This design was run with a modified .lib file in place of the original IHP SG13G2 PDK's. Gate delays, capacitances and power were changed (see the excerpt below), so these are not the results of the original IHP SG13G2. The PDK's .lef, .gds and wire RC files are unchanged.

[config.mk]
export PLATFORM = ihp-sg13g2
export DESIGN_NAME = jtag_tap_responder
export DESIGN_NICKNAME = d
export VERILOG_FILES = /design/src/rtl/jtag_tap_pkg.sv /design/src/rtl/jtag_tap_sync.sv /design/src/rtl/jtag_tap_responder.sv
export SDC_FILE = /design/constraint.sdc
export NUM_CORES = 1
export LEC_CHECK = 0
export BUFFER_PORTS_ARGS = -buffer_cell sg13g2_buf_4
export CAP_MARGIN = 15
export CORE_MARGIN = 24
export CORE_UTILIZATION = 45
export DETAILED_ROUTE_END_ITERATION = 10
export LIB_FILES = /design/modified/sg13g2_stdcell_typ_1p20V_25C.lib
export PLACE_DENSITY = 0.7
export SYNTH_ARGS = -nofsm -noshare
export SYNTH_HDL_FRONTEND = slang
export SYNTH_SLANG_ARGS = --single-unit
[constraint.sdc]
create_clock -name clock -period 0.9 [get_ports clock]
set_input_delay 0.09 -clock clock [delete_from_list [all_inputs] [get_ports clock]]
set_output_delay 0.09 -clock clock [all_outputs]
set_load 0.05 [all_outputs]
[src/rtl/jtag_tap_pkg.sv]
// Shared TAP controller types, widths, opcodes and the 1149.1 state transition helper.
package jtag_tap_pkg;

   localparam int unsigned IR_WIDTH = 5;
   localparam int unsigned DR_WIDTH = 32;

   localparam logic [IR_WIDTH-1:0] IR_IDCODE  = 5'h01;
   localparam logic [IR_WIDTH-1:0] IR_USER    = 5'h10;
   localparam logic [IR_WIDTH-1:0] IR_BYPASS  = 5'h1F;
   localparam logic [IR_WIDTH-1:0] IR_CAPTURE = 5'b00001;

   typedef enum logic [3:0] {
      TapEx2Dr = 4'h0,
      TapEx1Dr = 4'h1,
      TapShDr  = 4'h2,
      TapPauDr = 4'h3,
      TapSelIr = 4'h4,
      TapUpdDr = 4'h5,
      TapCapDr = 4'h6,
      TapSelDr = 4'h7,
      TapEx2Ir = 4'h8,
      TapEx1Ir = 4'h9,
      TapShIr  = 4'hA,
      TapPauIr = 4'hB,
      TapRti   = 4'hC,
      TapUpdIr = 4'hD,
      TapCapIr = 4'hE,
      TapTlr   = 4'hF
   } tap_state_e;

   typedef enum logic [1:0] {
      DrBypass,
      DrIdcode,
      DrUser
   } dr_sel_e;

   function automatic tap_state_e tap_next(input tap_state_e s, input logic tms);
      tap_state_e n;
      case (s)
         TapTlr:   n = tms ? TapTlr   : TapRti;
         TapRti:   n = tms ? TapSelDr : TapRti;
         TapSelDr: n = tms ? TapSelIr : TapCapDr;
         TapCapDr: n = tms ? TapEx1Dr : TapShDr;
         TapShDr:  n = tms ? TapEx1Dr : TapShDr;
         TapEx1Dr: n = tms ? TapUpdDr : TapPauDr;
         TapPauDr: n = tms ? TapEx2Dr : TapPauDr;
         TapEx2Dr: n = tms ? TapUpdDr : TapShDr;
         TapUpdDr: n = tms ? TapSelDr : TapRti;
         TapSelIr: n = tms ? TapTlr   : TapCapIr;
         TapCapIr: n = tms ? TapEx1Ir : TapShIr;
         TapShIr:  n = tms ? TapEx1Ir : TapShIr;
         TapEx1Ir: n = tms ? TapUpdIr : TapPauIr;
         TapPauIr: n = tms ? TapEx2Ir : TapPauIr;
         TapEx2Ir: n = tms ? TapUpdIr : TapShIr;
         TapUpdIr: n = tms ? TapSelDr : TapRti;
         default:  n = TapTlr;
      endcase
      return n;
   endfunction

endpackage

[src/rtl/jtag_tap_sync.sv]
// Oversampling synchronizer for the host-driven JTAG pins, with TCK rise/fall strobes
// derived from the last synchronizer stage and one history flop.
module jtag_tap_sync #(
   parameter int unsigned SYNC_STAGES = 2
) (
   input  logic clock,
   input  logic reset,
   input  logic tck,
   input  logic tms,
   input  logic tdi,
   input  logic trstn,
   output logic tms_sync,
   output logic tdi_sync,
   output logic trstn_sync,
   output logic tck_rise,
   output logic tck_fall
);

   logic [SYNC_STAGES-1:0] tck_q;
   logic [SYNC_STAGES-1:0] tms_q;
   logic [SYNC_STAGES-1:0] tdi_q;
   logic [SYNC_STAGES-1:0] trstn_q;
   logic                   tck_hist_q;

   // Idle pin levels on reset so no spurious edge or test reset is seen on release.
   always_ff @(posedge clock or negedge reset) begin
      if (!reset) begin
         tck_q      <= '0;
         tms_q      <= '1;
         tdi_q      <= '0;
         trstn_q    <= '1;
         tck_hist_q <= 1'b0;
      end else begin
         tck_q      <= {tck_q[SYNC_STAGES-2:0], tck};
         tms_q      <= {tms_q[SYNC_STAGES-2:0], tms};
         tdi_q      <= {tdi_q[SYNC_STAGES-2:0], tdi};
         trstn_q    <= {trstn_q[SYNC_STAGES-2:0], trstn};
         tck_hist_q <= tck_q[SYNC_STAGES-1];
      end
   end

   assign tms_sync   = tms_q[SYNC_STAGES-1];
   assign tdi_sync   = tdi_q[SYNC_STAGES-1];
   assign trstn_sync = trstn_q[SYNC_STAGES-1];
   assign tck_rise   = tck_q[SYNC_STAGES-1] & ~tck_hist_q;
   assign tck_fall   = ~tck_q[SYNC_STAGES-1] & tck_hist_q;

endmodule

[src/rtl/jtag_tap_responder.sv]
// IEEE 1149.1 TAP responder clocked by the system clock: IDCODE, BYPASS and an optional
// 32-bit user DR enabled by defining JTAG_TAP_USER_DR_EN.
module jtag_tap_responder
   import jtag_tap_pkg::*;
#(
   parameter logic [DR_WIDTH-1:0] IDCODE      = 32'h1000_0001,
   parameter int unsigned         SYNC_STAGES = 2
) (
   input  logic                clock,
   input  logic                reset,
   input  logic                jtag_TCK,
   input  logic                jtag_TMS,
   input  logic                jtag_TDI,
   input  logic                jtag_TRSTn,
   output logic                jtag_TDO_data,
   output logic                jtag_TDO_driven,
   input  logic [DR_WIDTH-1:0] user_capture,
   output logic [DR_WIDTH-1:0] user_data,
   output logic                user_update,
   output logic [3:0]          tap_state
);

   tap_state_e          state_q, state_d;
   logic [IR_WIDTH-1:0] ir_q, ir_sr_q;
   logic [DR_WIDTH-1:0] dr_sr_q;
   logic                bypass_q;
   logic                tdo_q, driven_q, tdo_d;
   dr_sel_e             dr_sel;
   logic                tms_s, tdi_s, trstn_s, tck_rise, tck_fall;

   jtag_tap_sync #(
      .SYNC_STAGES(SYNC_STAGES)
   ) u_sync (
      .clock     (clock),
      .reset     (reset),
      .tck       (jtag_TCK),
      .tms       (jtag_TMS),
      .tdi       (jtag_TDI),
      .trstn     (jtag_TRSTn),
      .tms_sync  (tms_s),
      .tdi_sync  (tdi_s),
      .trstn_sync(trstn_s),
      .tck_rise  (tck_rise),
      .tck_fall  (tck_fall)
   );

   always_ff @(posedge clock or negedge reset) begin
      if (!reset) begin
         state_q <= TapTlr;
      end else begin
         state_q <= state_d;
      end
   end

   always_comb begin
      state_d = state_q;
      if (!trstn_s) begin
         state_d = TapTlr;
      end else if (tck_rise) begin
         state_d = tap_next(state_q, tms_s);
      end
   end

   always_comb begin
      case (ir_q)
         IR_IDCODE: dr_sel = DrIdcode;
`ifdef JTAG_TAP_USER_DR_EN
         IR_USER:   dr_sel = DrUser;
`else
         IR_USER:   dr_sel = DrBypass;
`endif
         IR_BYPASS: dr_sel = DrBypass;
         default:   dr_sel = DrBypass;
      endcase
   end

   always_comb begin
      tdo_d = dr_sr_q[0];
      if (state_q == TapShIr) begin
         tdo_d = ir_sr_q[0];
      end else if (dr_sel == DrBypass) begin
         tdo_d = bypass_q;
      end
   end

   // Test reset wins over any TCK edge seen in the same clock.
   always_ff @(posedge clock or negedge reset) begin
      if (!reset) begin
         ir_q     <= IR_IDCODE;
         ir_sr_q  <= '0;
         dr_sr_q  <= '0;
         bypass_q <= 1'b0;
         tdo_q    <= 1'b0;
         driven_q <= 1'b0;
      end else if (!trstn_s) begin
         ir_q     <= IR_IDCODE;
         ir_sr_q  <= '0;
         dr_sr_q  <= '0;
         bypass_q <= 1'b0;
         tdo_q    <= 1'b0;
         driven_q <= 1'b0;
      end else begin
         if (tck_rise) begin
            case (state_q)
               TapCapIr: ir_sr_q <= IR_CAPTURE;
               TapShIr:  ir_sr_q <= {tdi_s, ir_sr_q[IR_WIDTH-1:1]};
               TapCapDr: begin
                  case (dr_sel)
                     DrIdcode: dr_sr_q <= IDCODE;
`ifdef JTAG_TAP_USER_DR_EN
                     DrUser:   dr_sr_q <= user_capture;
`endif
                     default:  bypass_q <= 1'b0;
                  endcase
               end
               TapShDr: begin
                  if (dr_sel == DrBypass) begin
                     bypass_q <= tdi_s;
                  end else begin
                     dr_sr_q <= {tdi_s, dr_sr_q[DR_WIDTH-1:1]};
                  end
               end
               default: ;
            endcase
            if (state_d == TapTlr) begin
               ir_q <= IR_IDCODE;
            end else if (state_d == TapUpdIr) begin
               ir_q <= ir_sr_q;
            end
         end
         if (tck_fall) begin
            tdo_q    <= tdo_d;
            driven_q <= (state_q == TapShDr) || (state_q == TapShIr);
         end
      end
   end

`ifdef JTAG_TAP_USER_DR_EN
   logic [DR_WIDTH-1:0] user_data_q;
   logic                user_update_q;

   always_ff @(posedge clock or negedge reset) begin
      if (!reset) begin
         user_data_q   <= '0;
         user_update_q <= 1'b0;
      end else begin
         user_update_q <= 1'b0;
         if (tck_rise && trstn_s && state_d == TapUpdDr && dr_sel == DrUser) begin
            user_data_q   <= dr_sr_q;
            user_update_q <= 1'b1;
         end
      end
   end

   assign user_data   = user_data_q;
   assign user_update = user_update_q;
`else
   logic unused_user_capture;
   assign unused_user_capture = ^user_capture;
   assign user_data           = '0;
   assign user_update         = 1'b0;
`endif

   assign jtag_TDO_data   = tdo_q;
   assign jtag_TDO_driven = driven_q;
   assign tap_state       = state_q;

endmodule

[ihp-sg13g2_excerpts/config.mk]
# From ihp-sg13g2/config.mk (excerpt)
# A value set with ?= is a default, which the design's own settings replace.
export DONT_USE_CELLS += \
sg13g2_lgcp_1 \
sg13g2_sighold \
sg13g2_slgcp_1 \
sg13g2_dfrbp_2
export CORE_MARGIN ?= 17.5
export PLACE_DENSITY ?= 0.65
export MIN_ROUTING_LAYER    ?= Metal2
export MAX_ROUTING_LAYER    ?= Metal5
[ihp-sg13g2_excerpts/tech.lef]
# From ihp-sg13g2/lef/sg13g2_tech.lef (excerpt)
LAYER Metal2
  TYPE ROUTING ;
  DIRECTION VERTICAL ;
  PITCH 0.48 ;
  WIDTH 0.20 ;
END Metal2
LAYER Metal3
  TYPE ROUTING ;
  DIRECTION HORIZONTAL ;
  PITCH 0.42 ;
  WIDTH 0.20 ;
END Metal3
LAYER Metal4
  TYPE ROUTING ;
  DIRECTION VERTICAL ;
  PITCH 0.48 ;
  WIDTH 0.20 ;
END Metal4
LAYER Metal5
  TYPE ROUTING ;
  DIRECTION HORIZONTAL ;
  PITCH 0.42 ;
  WIDTH 0.20 ;
END Metal5
# From ihp-sg13g2/lef/sg13g2_stdcell.lef (excerpt)
SITE CoreSite
  CLASS CORE ;
  SIZE 0.48 BY 3.78 ;
END CoreSite
[ihp-sg13g2_excerpts/setRC.tcl]
# From ihp-sg13g2/setRC.tcl (excerpt)
# kohm/um and pF/um, for estimates until the routed wires are extracted.
set_layer_rc -layer Metal2 -resistance 2.53519E-03 -capacitance 1.69121E-04
set_layer_rc -layer Metal3 -resistance 1.54329E-03 -capacitance 1.82832E-04
set_layer_rc -layer Metal4 -resistance 6.31424E-04 -capacitance 1.66454E-04
set_layer_rc -layer Metal5 -resistance 6.84051E-04 -capacitance 8.57431E-05
set_wire_rc -signal -resistance 2.07259E-03 -capacitance 1.73072E-04
set_wire_rc -clock -resistance 2.48603E-03 -capacitance 1.44812E-04
[ihp-sg13g2_excerpts/modified/cells.lib]
/* modified .lib: these are not the original PDK's values */
/* An excerpt, not the whole library; the values are the modified ones that the flow read. Cells:
   for some kinds of gate, the type with the most instances after synthesis. Some cells of the worst
   setup path after layout are included. Delay tables are given for some arcs of that path, cut to
   the rows and columns near its slews and loads. Of an arc's conditions, only those that set its
   delay on the path are kept. Further tables are examples, with their first few index points only.
   Other cells, attributes and tables are omitted. */
/* /design/modified/sg13g2_stdcell_typ_1p20V_25C.lib (modified) */
library (sg13g2_stdcell_typ_1p20V_25C) {
  delay_model : table_lookup;
  capacitive_load_unit (1,pf);
  leakage_power_unit : "1pW";
  time_unit : "1ns";
  voltage_unit : "1V";
  nom_voltage : 1.2;
  power_lut_template (POWER_7x7ds1) {
    variable_1 : input_transition_time;
    variable_2 : total_output_net_capacitance;
  }
  lu_table_template (TIMING_DELAY_7x7ds1) {
    variable_1 : input_net_transition;
    variable_2 : total_output_net_capacitance;
  }
  power_lut_template (passive_POWER_7x1ds1) {
    variable_1 : input_transition_time;
  }
  cell (sg13g2_a21oi_1) {
    area : 9.072;
    cell_leakage_power : 53.8042;
    pin (Y) {
      direction : "output";
      function : "!((A1*A2)+B1)";
      max_capacitance : 0.3;
      timing () {
        related_pin : "A1";
        timing_sense : negative_unate;
        timing_type : combinational;
        cell_rise (TIMING_DELAY_7x7ds1) {
          index_1 ("0.0186, 0.0966");
          index_2 ("0.001, 0.0234, 0.039");
          values ( \
            "0.0445647, 0.169768, 0.255299", \
            "0.0690154, 0.200604, 0.286538" \
          );
        }
      }
    }
    pin (A1) {
      direction : "input";
      capacitance : 0.00217002;
    }
    pin (A2) {
      direction : "input";
      capacitance : 0.00219563;
    }
    pin (B1) {
      direction : "input";
      capacitance : 0.00207237;
    }
  }
  cell (sg13g2_and2_1) {
    area : 9.072;
    cell_leakage_power : 119.721;
    pin (X) {
      direction : "output";
      function : "(A*B)";
      max_capacitance : 0.3;
      timing () {
        related_pin : "A";
        timing_sense : positive_unate;
        timing_type : combinational;
        cell_rise (TIMING_DELAY_7x7ds1) {
          index_1 ("0.0186, 0.0966, 0.174");
          index_2 ("0.001, 0.0234");
          values ( \
            "0.0603307, 0.122925", \
            "0.0896234, 0.153103", \
            "0.108846, 0.173077" \
          );
        }
      }
      internal_power () {
        related_pin : "B";
        rise_power (POWER_7x7ds1) {
          index_1 ("0.0186, 0.0966, 0.174");
          index_2 ("0.001, 0.0234, 0.039");
          values ( \
            "0.00985339, 0.0103609, 0.0103638", \
            "0.00954252, 0.00999682, 0.0101183", \
            "0.00948589, 0.00986458, 0.00990842" \
          );
        }
      }
    }
    pin (A) {
      direction : "input";
      capacitance : 0.00282224;
    }
    pin (B) {
      direction : "input";
      capacitance : 0.00281509;
    }
  }
  cell (sg13g2_buf_1) {
    area : 7.2576;
    cell_leakage_power : 88.2536;
    pin (X) {
      direction : "output";
      function : "A";
      max_capacitance : 0.3;
    }
    pin (A) {
      direction : "input";
      capacitance : 0.00199178;
    }
  }
  cell (sg13g2_buf_4) {
    area : 14.5152;
    pin (X) {
      direction : "output";
      function : "A";
      max_capacitance : 1.2;
      timing () {
        related_pin : "A";
        timing_sense : positive_unate;
        timing_type : combinational;
        cell_fall (TIMING_DELAY_7x7ds1) {
          index_1 ("0.0186, 0.0966");
          index_2 ("0.001, 0.0936");
          values ( \
            "0.0449601, 0.0911851", \
            "0.0718885, 0.11884" \
          );
        }
      }
    }
    pin (A) {
      direction : "input";
      capacitance : 0.00325789;
    }
  }
  cell (sg13g2_dfrbpq_1) {
    area : 48.9888;
    cell_leakage_power : 398.202;
    pin (Q) {
      direction : "output";
      function : "IQ";
      max_capacitance : 0.3;
    }
    pin (CLK) {
      direction : "input";
      capacitance : 0.00254811;
      internal_power () {
        rise_power (passive_POWER_7x1ds1) {
          index_1 ("0.0186, 0.0966");
          values ( \
            "0.0162388, 0.0156709" \
          );
        }
      }
    }
    pin (D) {
      direction : "input";
      capacitance : 0.00130605;
    }
    pin (RESET_B) {
      direction : "input";
      capacitance : 0.00467973;
    }
    ff (IQ,IQN) {
      clear : "RESET_B'";
      clocked_on : "CLK";
      next_state : "D";
    }
  }
  cell (sg13g2_dfrbpq_2) {
    area : 50.8032;
    pin (Q) {
      direction : "output";
      function : "IQ";
      max_capacitance : 0.6;
      timing () {
        related_pin : "CLK";
        timing_sense : non_unate;
        timing_type : rising_edge;
        cell_fall (TIMING_DELAY_7x7ds1) {
          index_1 ("0.0186, 0.0966");
          index_2 ("0.001, 0.0468");
          values ( \
            "0.103414, 0.142085", \
            "0.126711, 0.165338" \
          );
        }
      }
    }
    pin (CLK) {
      direction : "input";
      capacitance : 0.00255674;
    }
    pin (D) {
      direction : "input";
      capacitance : 0.00130942;
    }
    pin (RESET_B) {
      direction : "input";
      capacitance : 0.00472026;
    }
    ff (IQ,IQN) {
      clear : "RESET_B'";
      clocked_on : "CLK";
      next_state : "D";
    }
  }
  cell (sg13g2_inv_1) {
    area : 5.4432;
    cell_leakage_power : 30.8716;
    pin (Y) {
      direction : "output";
      function : "!(A)";
      max_capacitance : 0.3;
      timing () {
        related_pin : "A";
        timing_sense : negative_unate;
        timing_type : combinational;
        cell_rise (TIMING_DELAY_7x7ds1) {
          index_1 ("0.0186, 0.0966, 0.174");
          index_2 ("0.001, 0.0234");
          values ( \
            "0.0123388, 0.0509381", \
            "0.0239, 0.0764274", \
            "0.0296756, 0.096618" \
          );
        }
      }
    }
    pin (A) {
      direction : "input";
      capacitance : 0.00266673;
    }
  }
  cell (sg13g2_mux2_1) {
    area : 18.144;
    cell_leakage_power : 248.802;
    pin (X) {
      direction : "output";
      function : "(!S*A0)+(S*A1)";
      max_capacitance : 0.3;
      timing () {
        related_pin : "S";
        timing_sense : negative_unate;
        timing_type : combinational;
        when : "(A0 * !A1)";
        cell_rise (TIMING_DELAY_7x7ds1) {
          index_1 ("0.0186, 0.0966");
          index_2 ("0.001, 0.0234, 0.039");
          values ( \
            "0.101695, 0.162628, 0.201069", \
            "0.130999, 0.192024, 0.230477" \
          );
        }
      }
      internal_power () {
        related_pin : "S";
        rise_power (POWER_7x7ds1) {
          index_1 ("0.0186, 0.0966, 0.174");
          index_2 ("0.001, 0.0234");
          values ( \
            "0.0114367, 0.0119163", \
            "0.0113216, 0.0117769", \
            "0.0112823, 0.0116484" \
          );
        }
      }
    }
    pin (A0) {
      direction : "input";
      capacitance : 0.00261372;
    }
    pin (A1) {
      direction : "input";
      capacitance : 0.00271153;
    }
    pin (S) {
      direction : "input";
      capacitance : 0.00474729;
    }
  }
  cell (sg13g2_nand2b_1) {
    area : 9.072;
    cell_leakage_power : 63.0228;
    pin (Y) {
      direction : "output";
      function : "!(!A_N*B)";
      max_capacitance : 0.3;
    }
    pin (A_N) {
      direction : "input";
      capacitance : 0.00230945;
    }
    pin (B) {
      direction : "input";
      capacitance : 0.00311613;
    }
  }
  cell (sg13g2_nand3b_1) {
    area : 12.7008;
    pin (Y) {
      direction : "output";
      function : "!(!A_N*B*C)";
      max_capacitance : 0.3;
      timing () {
        related_pin : "A_N";
        timing_sense : positive_unate;
        timing_type : combinational;
        cell_fall (TIMING_DELAY_7x7ds1) {
          index_1 ("0.0186, 0.0966");
          index_2 ("0.001, 0.0234");
          values ( \
            "0.0761481, 0.214057", \
            "0.107709, 0.245637" \
          );
        }
      }
    }
    pin (A_N) {
      direction : "input";
      capacitance : 0.00228924;
    }
    pin (B) {
      direction : "input";
      capacitance : 0.00306228;
    }
    pin (C) {
      direction : "input";
      capacitance : 0.00307954;
    }
  }
  cell (sg13g2_nor2_1) {
    area : 7.2576;
    cell_leakage_power : 38.974;
    pin (Y) {
      direction : "output";
      function : "!(A+B)";
      max_capacitance : 0.3;
    }
    pin (A) {
      direction : "input";
      capacitance : 0.0022197;
    }
    pin (B) {
      direction : "input";
      capacitance : 0.00213091;
    }
  }
  cell (sg13g2_nor2_2) {
    area : 10.8864;
    pin (Y) {
      direction : "output";
      function : "!(A+B)";
      max_capacitance : 0.3;
      timing () {
        related_pin : "B";
        timing_sense : negative_unate;
        timing_type : combinational;
        cell_fall (TIMING_DELAY_7x7ds1) {
          index_1 ("0.0186, 0.0966, 0.174");
          index_2 ("0.001, 0.0234");
          values ( \
            "0.0169911, 0.0409449", \
            "0.0332246, 0.0748628", \
            "0.0417803, 0.097063" \
          );
        }
      }
    }
    pin (A) {
      direction : "input";
      capacitance : 0.00423642;
    }
    pin (B) {
      direction : "input";
      capacitance : 0.00409115;
    }
  }
  cell (sg13g2_nor4_2) {
    area : 21.7728;
    pin (Y) {
      direction : "output";
      function : "!(A+B+C+D)";
      max_capacitance : 0.6;
      timing () {
        related_pin : "C";
        timing_sense : negative_unate;
        timing_type : combinational;
        cell_rise (TIMING_DELAY_7x7ds1) {
          index_1 ("0.0966, 0.174");
          index_2 ("0.001, 0.0468");
          values ( \
            "0.0990419, 0.337661", \
            "0.112729, 0.358549" \
          );
        }
      }
    }
    pin (A) {
      direction : "input";
      capacitance : 0.00420398;
    }
    pin (B) {
      direction : "input";
      capacitance : 0.00417353;
    }
    pin (C) {
      direction : "input";
      capacitance : 0.0041406;
    }
    pin (D) {
      direction : "input";
      capacitance : 0.0040398;
    }
  }
  cell (sg13g2_o21ai_1) {
    area : 9.072;
    cell_leakage_power : 111.443;
    pin (Y) {
      direction : "output";
      function : "!((A1+A2)*B1)";
      max_capacitance : 0.3;
      timing () {
        related_pin : "A1";
        timing_sense : negative_unate;
        timing_type : combinational;
        cell_rise (TIMING_DELAY_7x7ds1) {
          index_1 ("0.0186, 0.0966");
          index_2 ("0.001, 0.0234, 0.039");
          values ( \
            "0.0394365, 0.13194, 0.195281", \
            "0.0562555, 0.151059, 0.214566" \
          );
        }
      }
    }
    pin (A1) {
      direction : "input";
      capacitance : 0.00262981;
    }
    pin (A2) {
      direction : "input";
      capacitance : 0.00260567;
    }
    pin (B1) {
      direction : "input";
      capacitance : 0.00250351;
    }
  }
  cell (sg13g2_or4_1) {
    area : 14.5152;
    cell_leakage_power : 94.3228;
    pin (X) {
      direction : "output";
      function : "(A+B+C+D)";
      max_capacitance : 0.3;
      timing () {
        related_pin : "A";
        timing_sense : positive_unate;
        timing_type : combinational;
        cell_rise (TIMING_DELAY_7x7ds1) {
          index_1 ("0.0186, 0.0966, 0.174");
          index_2 ("0.001, 0.0234");
          values ( \
            "0.0358015, 0.0727112", \
            "0.0586339, 0.0954625", \
            "0.0744115, 0.111895" \
          );
        }
      }
    }
    pin (A) {
      direction : "input";
      capacitance : 0.00191501;
    }
    pin (B) {
      direction : "input";
      capacitance : 0.00184789;
    }
    pin (C) {
      direction : "input";
      capacitance : 0.00182365;
    }
    pin (D) {
      direction : "input";
      capacitance : 0.00176289;
    }
  }
  cell (sg13g2_tielo) {
    area : 7.2576;
    cell_leakage_power : 30.6594;
    pin (L_LO) {
      direction : "output";
      function : "0";
    }
  }
}
# results with the modified .lib
Cells and area after synthesis, for the excerpt's cell types.
Instances and area: dfrbpq_1 (count 58, total area 2841.4 um^2); buf_1 (count 36, total area 261.3 um^2); mux2_1 (count 35, total area 635.0 um^2); and2_1 (count 35, total area 317.5 um^2); a21oi_1 (count 25, total area 226.8 um^2); o21ai_1 (count 16, total area 145.2 um^2); nand2b_1 (count 12, total area 108.9 um^2); inv_1 (count 9, total area 49.0 um^2); nor2_1 (count 8, total area 58.1 um^2); buf_4 (count 3, total area 43.5 um^2); or4_1 (count 3, total area 43.5 um^2); nand3b_1 (count 2, total area 25.4 um^2); nor4_2 (count 1, total area 21.8 um^2); tielo (count 1, total area 7.3 um^2); types not in the excerpt (16) (count 33, total area 439.0 um^2); all cells (count 277, total area 5223.6 um^2).

Worst setup path after layout, arc by arc. With extracted wires. A load is pins plus wire; the timer also models wire resistance, so a delay can differ from the table's value at that load.

Path type: register -> register. Launch clock arrival: 0.2108 ns.

Arc by arc: dfrbpq_2 (timing arc CLK->Q, edges rise->fall, wire delay to the input 0.0000 ns, slew at the input 0.0192 ns, fanout 7, load capacitance 0.0267 pF, cell delay 0.1250 ns); nand3b_1 (timing arc A_N->Y, edges fall->fall, wire delay to the input 0.0005 ns, slew at the input 0.0332 ns, fanout 2, load capacitance 0.0096 pF, cell delay 0.1351 ns); nor4_2 (timing arc C->Y, edges fall->rise, wire delay to the input 0.0001 ns, slew at the input 0.1031 ns, fanout 2, load capacitance 0.0121 pF, cell delay 0.1582 ns); nor2_2 (timing arc B->Y, edges rise->fall, wire delay to the input 0.0002 ns, slew at the input 0.1397 ns, fanout 2, load capacitance 0.0065 pF, cell delay 0.0500 ns); buf_4 (timing arc A->X, edges fall->fall, wire delay to the input 0.0000 ns, slew at the input 0.0329 ns, fanout 8, load capacitance 0.0432 pF, cell delay 0.0706 ns); buf_4 (timing arc A->X, edges fall->fall, wire delay to the input 0.0008 ns, slew at the input 0.0335 ns, fanout 8, load capacitance 0.0486 pF, cell delay 0.0736 ns); mux2_1 (timing arc S->X, edges fall->rise, wire delay to the input 0.0006 ns, slew at the input 0.0366 ns, fanout 1, load capacitance 0.0061 pF, cell delay 0.1224 ns).

Arrival time: 0.9481 ns. Required time: 1.0376 ns. Path slack: 0.0894 ns.

# results with the modified .lib
==> impl_metrics.csv <==
group,metric,value,unit
pwr,power,7.57,mW
synth,netlist-cell-type-count,30,
timing,drv_fanout,1,
synth,synth_area_leaders,"dfrbpq_1 (54%), mux2_1 (12%), and2_1 (6.1%)",
global_route,grt_pass1_wl,12.7,mm
run_status,status,"complete, but fails checks",
die,start_util,47.6,%
pwr,p_clk_share,26.1,%
worst_setup_path,end_kind,"flip-flop",
worst_setup_path,rr_endpoint,"dr_sr_q[16]",
clocking,root_buffer,"buf_4",
timing,finalHoldViolCount,0,
synth,yosysMostFrequentCell,"dfrbpq_1",
synth,synth.top_cells.by_count,"dfrbpq_1 (58), buf_1 (36), and2_1 (35), mux2_1 (35), a21oi_1 (25)",
detailed_routing,drc,0,
pwr,switching_share,12.7,%
detailed_routing,routedWlPerCell,22.9,µm
final_layout,fillers,592,
pwr,internal-power,6.61,mW
clocking,cts_buffers,17,
worst_setup_path,r2r_setup_slack,0.09,ns
worst_setup_path,critPathLaunchType,"flip-flop",
final_layout,multiInputGateArea,0.00188,mm²
detailed_routing,dr.pass1.iters,4,
detailed_routing,drt_iter0_markers,125,
worst_hold_path,min_path_type,"reg2reg",
timing,post-route-period-util,90.1,%
final_layout,diodes,0,
clocking,clk_latency,0.21,ns
worst_setup_path,crit_start,"tap_state[1]",
timing,relSlewSlack,92.0,%
timing,slew_viol_final,0,
worst_hold_path,min_to,"u_sync.tdi_q[1]",
worst_setup_path,cp_max_fo,8,
place,gp_congestion,0.495,
worst_setup_path,r2r_start,"tap_state[1]",
global_route,grt_use_total,4.69,%
worst_setup_path,reg2reg_depth,6,
die,core_area,0.0110,mm²
worst_setup_path,path_class,"reg2reg",
place,portBuffers,11,
pwr,cellPowerDensity,1270,mW/mm²
detailed_routing,ant_nets,0,
synth,synth_area,0.00522,mm²
timing,fmax,1230,MHz
pwr,share_comb_of_total_power,5.2,%
detailed_routing,num_vias,1897,
timing,fin_setup_tns,0,ns
die,taps,0,
synth,synth-seq-cells,58,
die,rows,27,
worst_setup_path,worstPathArrival,0.95,ns
final_layout,area_delta_synth_final,14.5,%
global_route,overflow,0,
pwr,pwr-share-seq,68.6,%
synth,ys_warn_count,1,
synth,seq_area_frac_synth,54.4,%
worst_setup_path,cp.required,1.04,ns
place,dp_hpwl,5.85,mm
timing,post-route-min-period,0.811,ns
die,die_w,156,µm
global_route,grt_pass1_vias,2020,
final_layout,drive_gt1_share,14.5,%
synth,synthFlopType,"dfrbpq_1",
clocking,htree_levels,4,
global_route,grt_antenna_before_repair,0,
synth,synth.top_cell.area_share,54.4,%
place,place_inst,309,
timing,grt_setup_unrepaired,"false",
synth,syn_area_per_cell,18.9,µm²
detailed_routing,viasPerCell,5.61,
detailed_routing,drt-metal2-wl,4.32,mm
final_layout,final_cell_count_no_fill,338,
timing,clock_skew,0.00182,ns
die,die_h,156,µm
die,dieArea,0.0243,mm²
clocking,path_clk_slew,0.02,ns
die,ioPinCount,77,
synth,synthCells,277,
timing,worst_pin_slew,0.201,ns
clocking,cts.path.max_buffers,2,
detailed_routing,routed_wl,7.73,mm
pwr,p_leak,204,nW
clocking,cts_tree,"built",
job,drv_cap,0,
clocking,clock-sinks,58,
worst_hold_path,holdPathStages,0,
synth,synth_top_area_cell,"dfrbpq_1",
run_status,violations,"fanout limit",
detailed_routing,maxUsedRoutingLayer,"Metal4",
global_route,grt_max_degree,17,
pwr,switchingPower,964,µW
timing,setup_viol,0,
detailed_routing,wl_metal3,3.30,mm
final_layout,final-seq-area,0.00285,mm²
pwr,ir_drop,7.22,mV
final_layout,nets,372,
worst_hold_path,min_from,"u_sync.tdi_q[0]",
detailed_routing,dr_wl_metal4,102,µm
[per-stage QoR]
| step | cell area, µm² | hold slack [ns] | util, % | worst slack, ns |
|---|---|---|---|---|
| CTS | 5940 | 0.117 | 54.1 | 0.0202 |
| finish | 5980 | 0.116 | 54.5 | 0.0894 |
| global placement | 5430 | 0.113 | 49.5 | 0.0524 |
| floorplan | 5460 | 0.110 | - | 0.0891 |
| detailed placement | 5430 | 0.114 | 49.5 | 0.0383 |
| global route | 5980 | 0.119 | 54.5 | 0.00553 |
[how the worst max path moves through the flow]
stage               cells past startpoint           to  slack (ns)
finish                                  6  dr_sr_q[16]        0.09
global route                            6  dr_sr_q[16]       0.006
CTS                                     5  dr_sr_q[16]        0.02
detailed placement                      5  dr_sr_q[20]        0.04
global placement                        5  dr_sr_q[13]        0.05
floorplan                               6  dr_sr_q[31]        0.09
[placed cells by master (no fill, tap or decap), types with 3 or more instances in the layout]
master	Yosys	layout
dfrbpq_1	58	55
and2_1	35	35
mux2_1	35	35
tielo	1	33
a21oi_1	25	25
buf_1	36	24
buf_8	4	17
o21ai_1	16	16
inv_1	9	15
buf_4	3	15
nand2b_1	12	12
nor2_1	8	7
buf_2	1	7
nor2b_1	5	5
dlygate4sd3_1	0	5
nand2_1	4	4
nand4_1	4	4
or4_1	3	3
dfrbpq_2	0	3
[cells by family (layout without fill, tap and decap cells)]
family                 after synthesis  after routing  share of synthesized area [%]
AND/OR/NAND/NOR                     83             83                           15.4
flip-flops                          58             58                           54.4
buffers and inverters               54             83                           9.62
AO/OA/AOI/OAI                       46             46                           8.30
multiplexers                        35             35                           12.2
other                                1             33                          0.139
[per-layer routing]
layer,GRT usage [%],vias up
Metal1,-,1039
Metal2,12.1,828
Metal5,0,-
Metal4,0,0
Metal3,7.24,30
[area by class of cell]
cell class,count,area share [%]
timing repair buffer,51,9.13
clock inverter,6,0.546
multi-input combinational,164,31.4
inverter,9,0.819
sequential,58,47.6
clock buffer,17,6.55
tie,33,4.00
[state kept, by name (all words and copies together) (netlist names)]
register / count
jtag_TDO_driven: 1
ir_q: 5
bypass_q: 1
u_sync.tms_q: 2
u_sync.tck_hist_q: 1
ir_sr_q: 5
u_sync.trstn_q: 2
tap_state: 4
dr_sr_q: 32
u_sync.tck_q: 2
u_sync.tdi_q: 2
jtag_TDO_data: 1
[power by group through the flow]
stage | clock network (mW) | registers [mW] | logic (mW)
final | 1.98 | 5.20 | 0.395
after CTS | 2.02 | 5.19 | 0.386
after floorplan | 0 | 5.22 | 0.319
after global routing | 2.14 | 5.20 | 0.427
after global placement | 0 | 5.23 | 0.368
after detailed placement | 0 | 5.23 | 0.372
[worst max-delay path, cell delays in order, from the launching register on]
cell and delay (ns):
dfrbpq_2 0.12, nand3b_1 0.14, nor4_2 0.16, nor2_2 0.05, buf_4 0.07, buf_4 0.07, mux2_1 0.12
[what timing repair did]
action | CTS | global route
hold buffers | 5 | 0
setup buffers | 0 | 1
hold endpoints to repair | 6 | 0
endpoints found under the setup margin | 0 | 29
gates resized for setup | 0 | 6
Power figures use the tool's default switching activity.
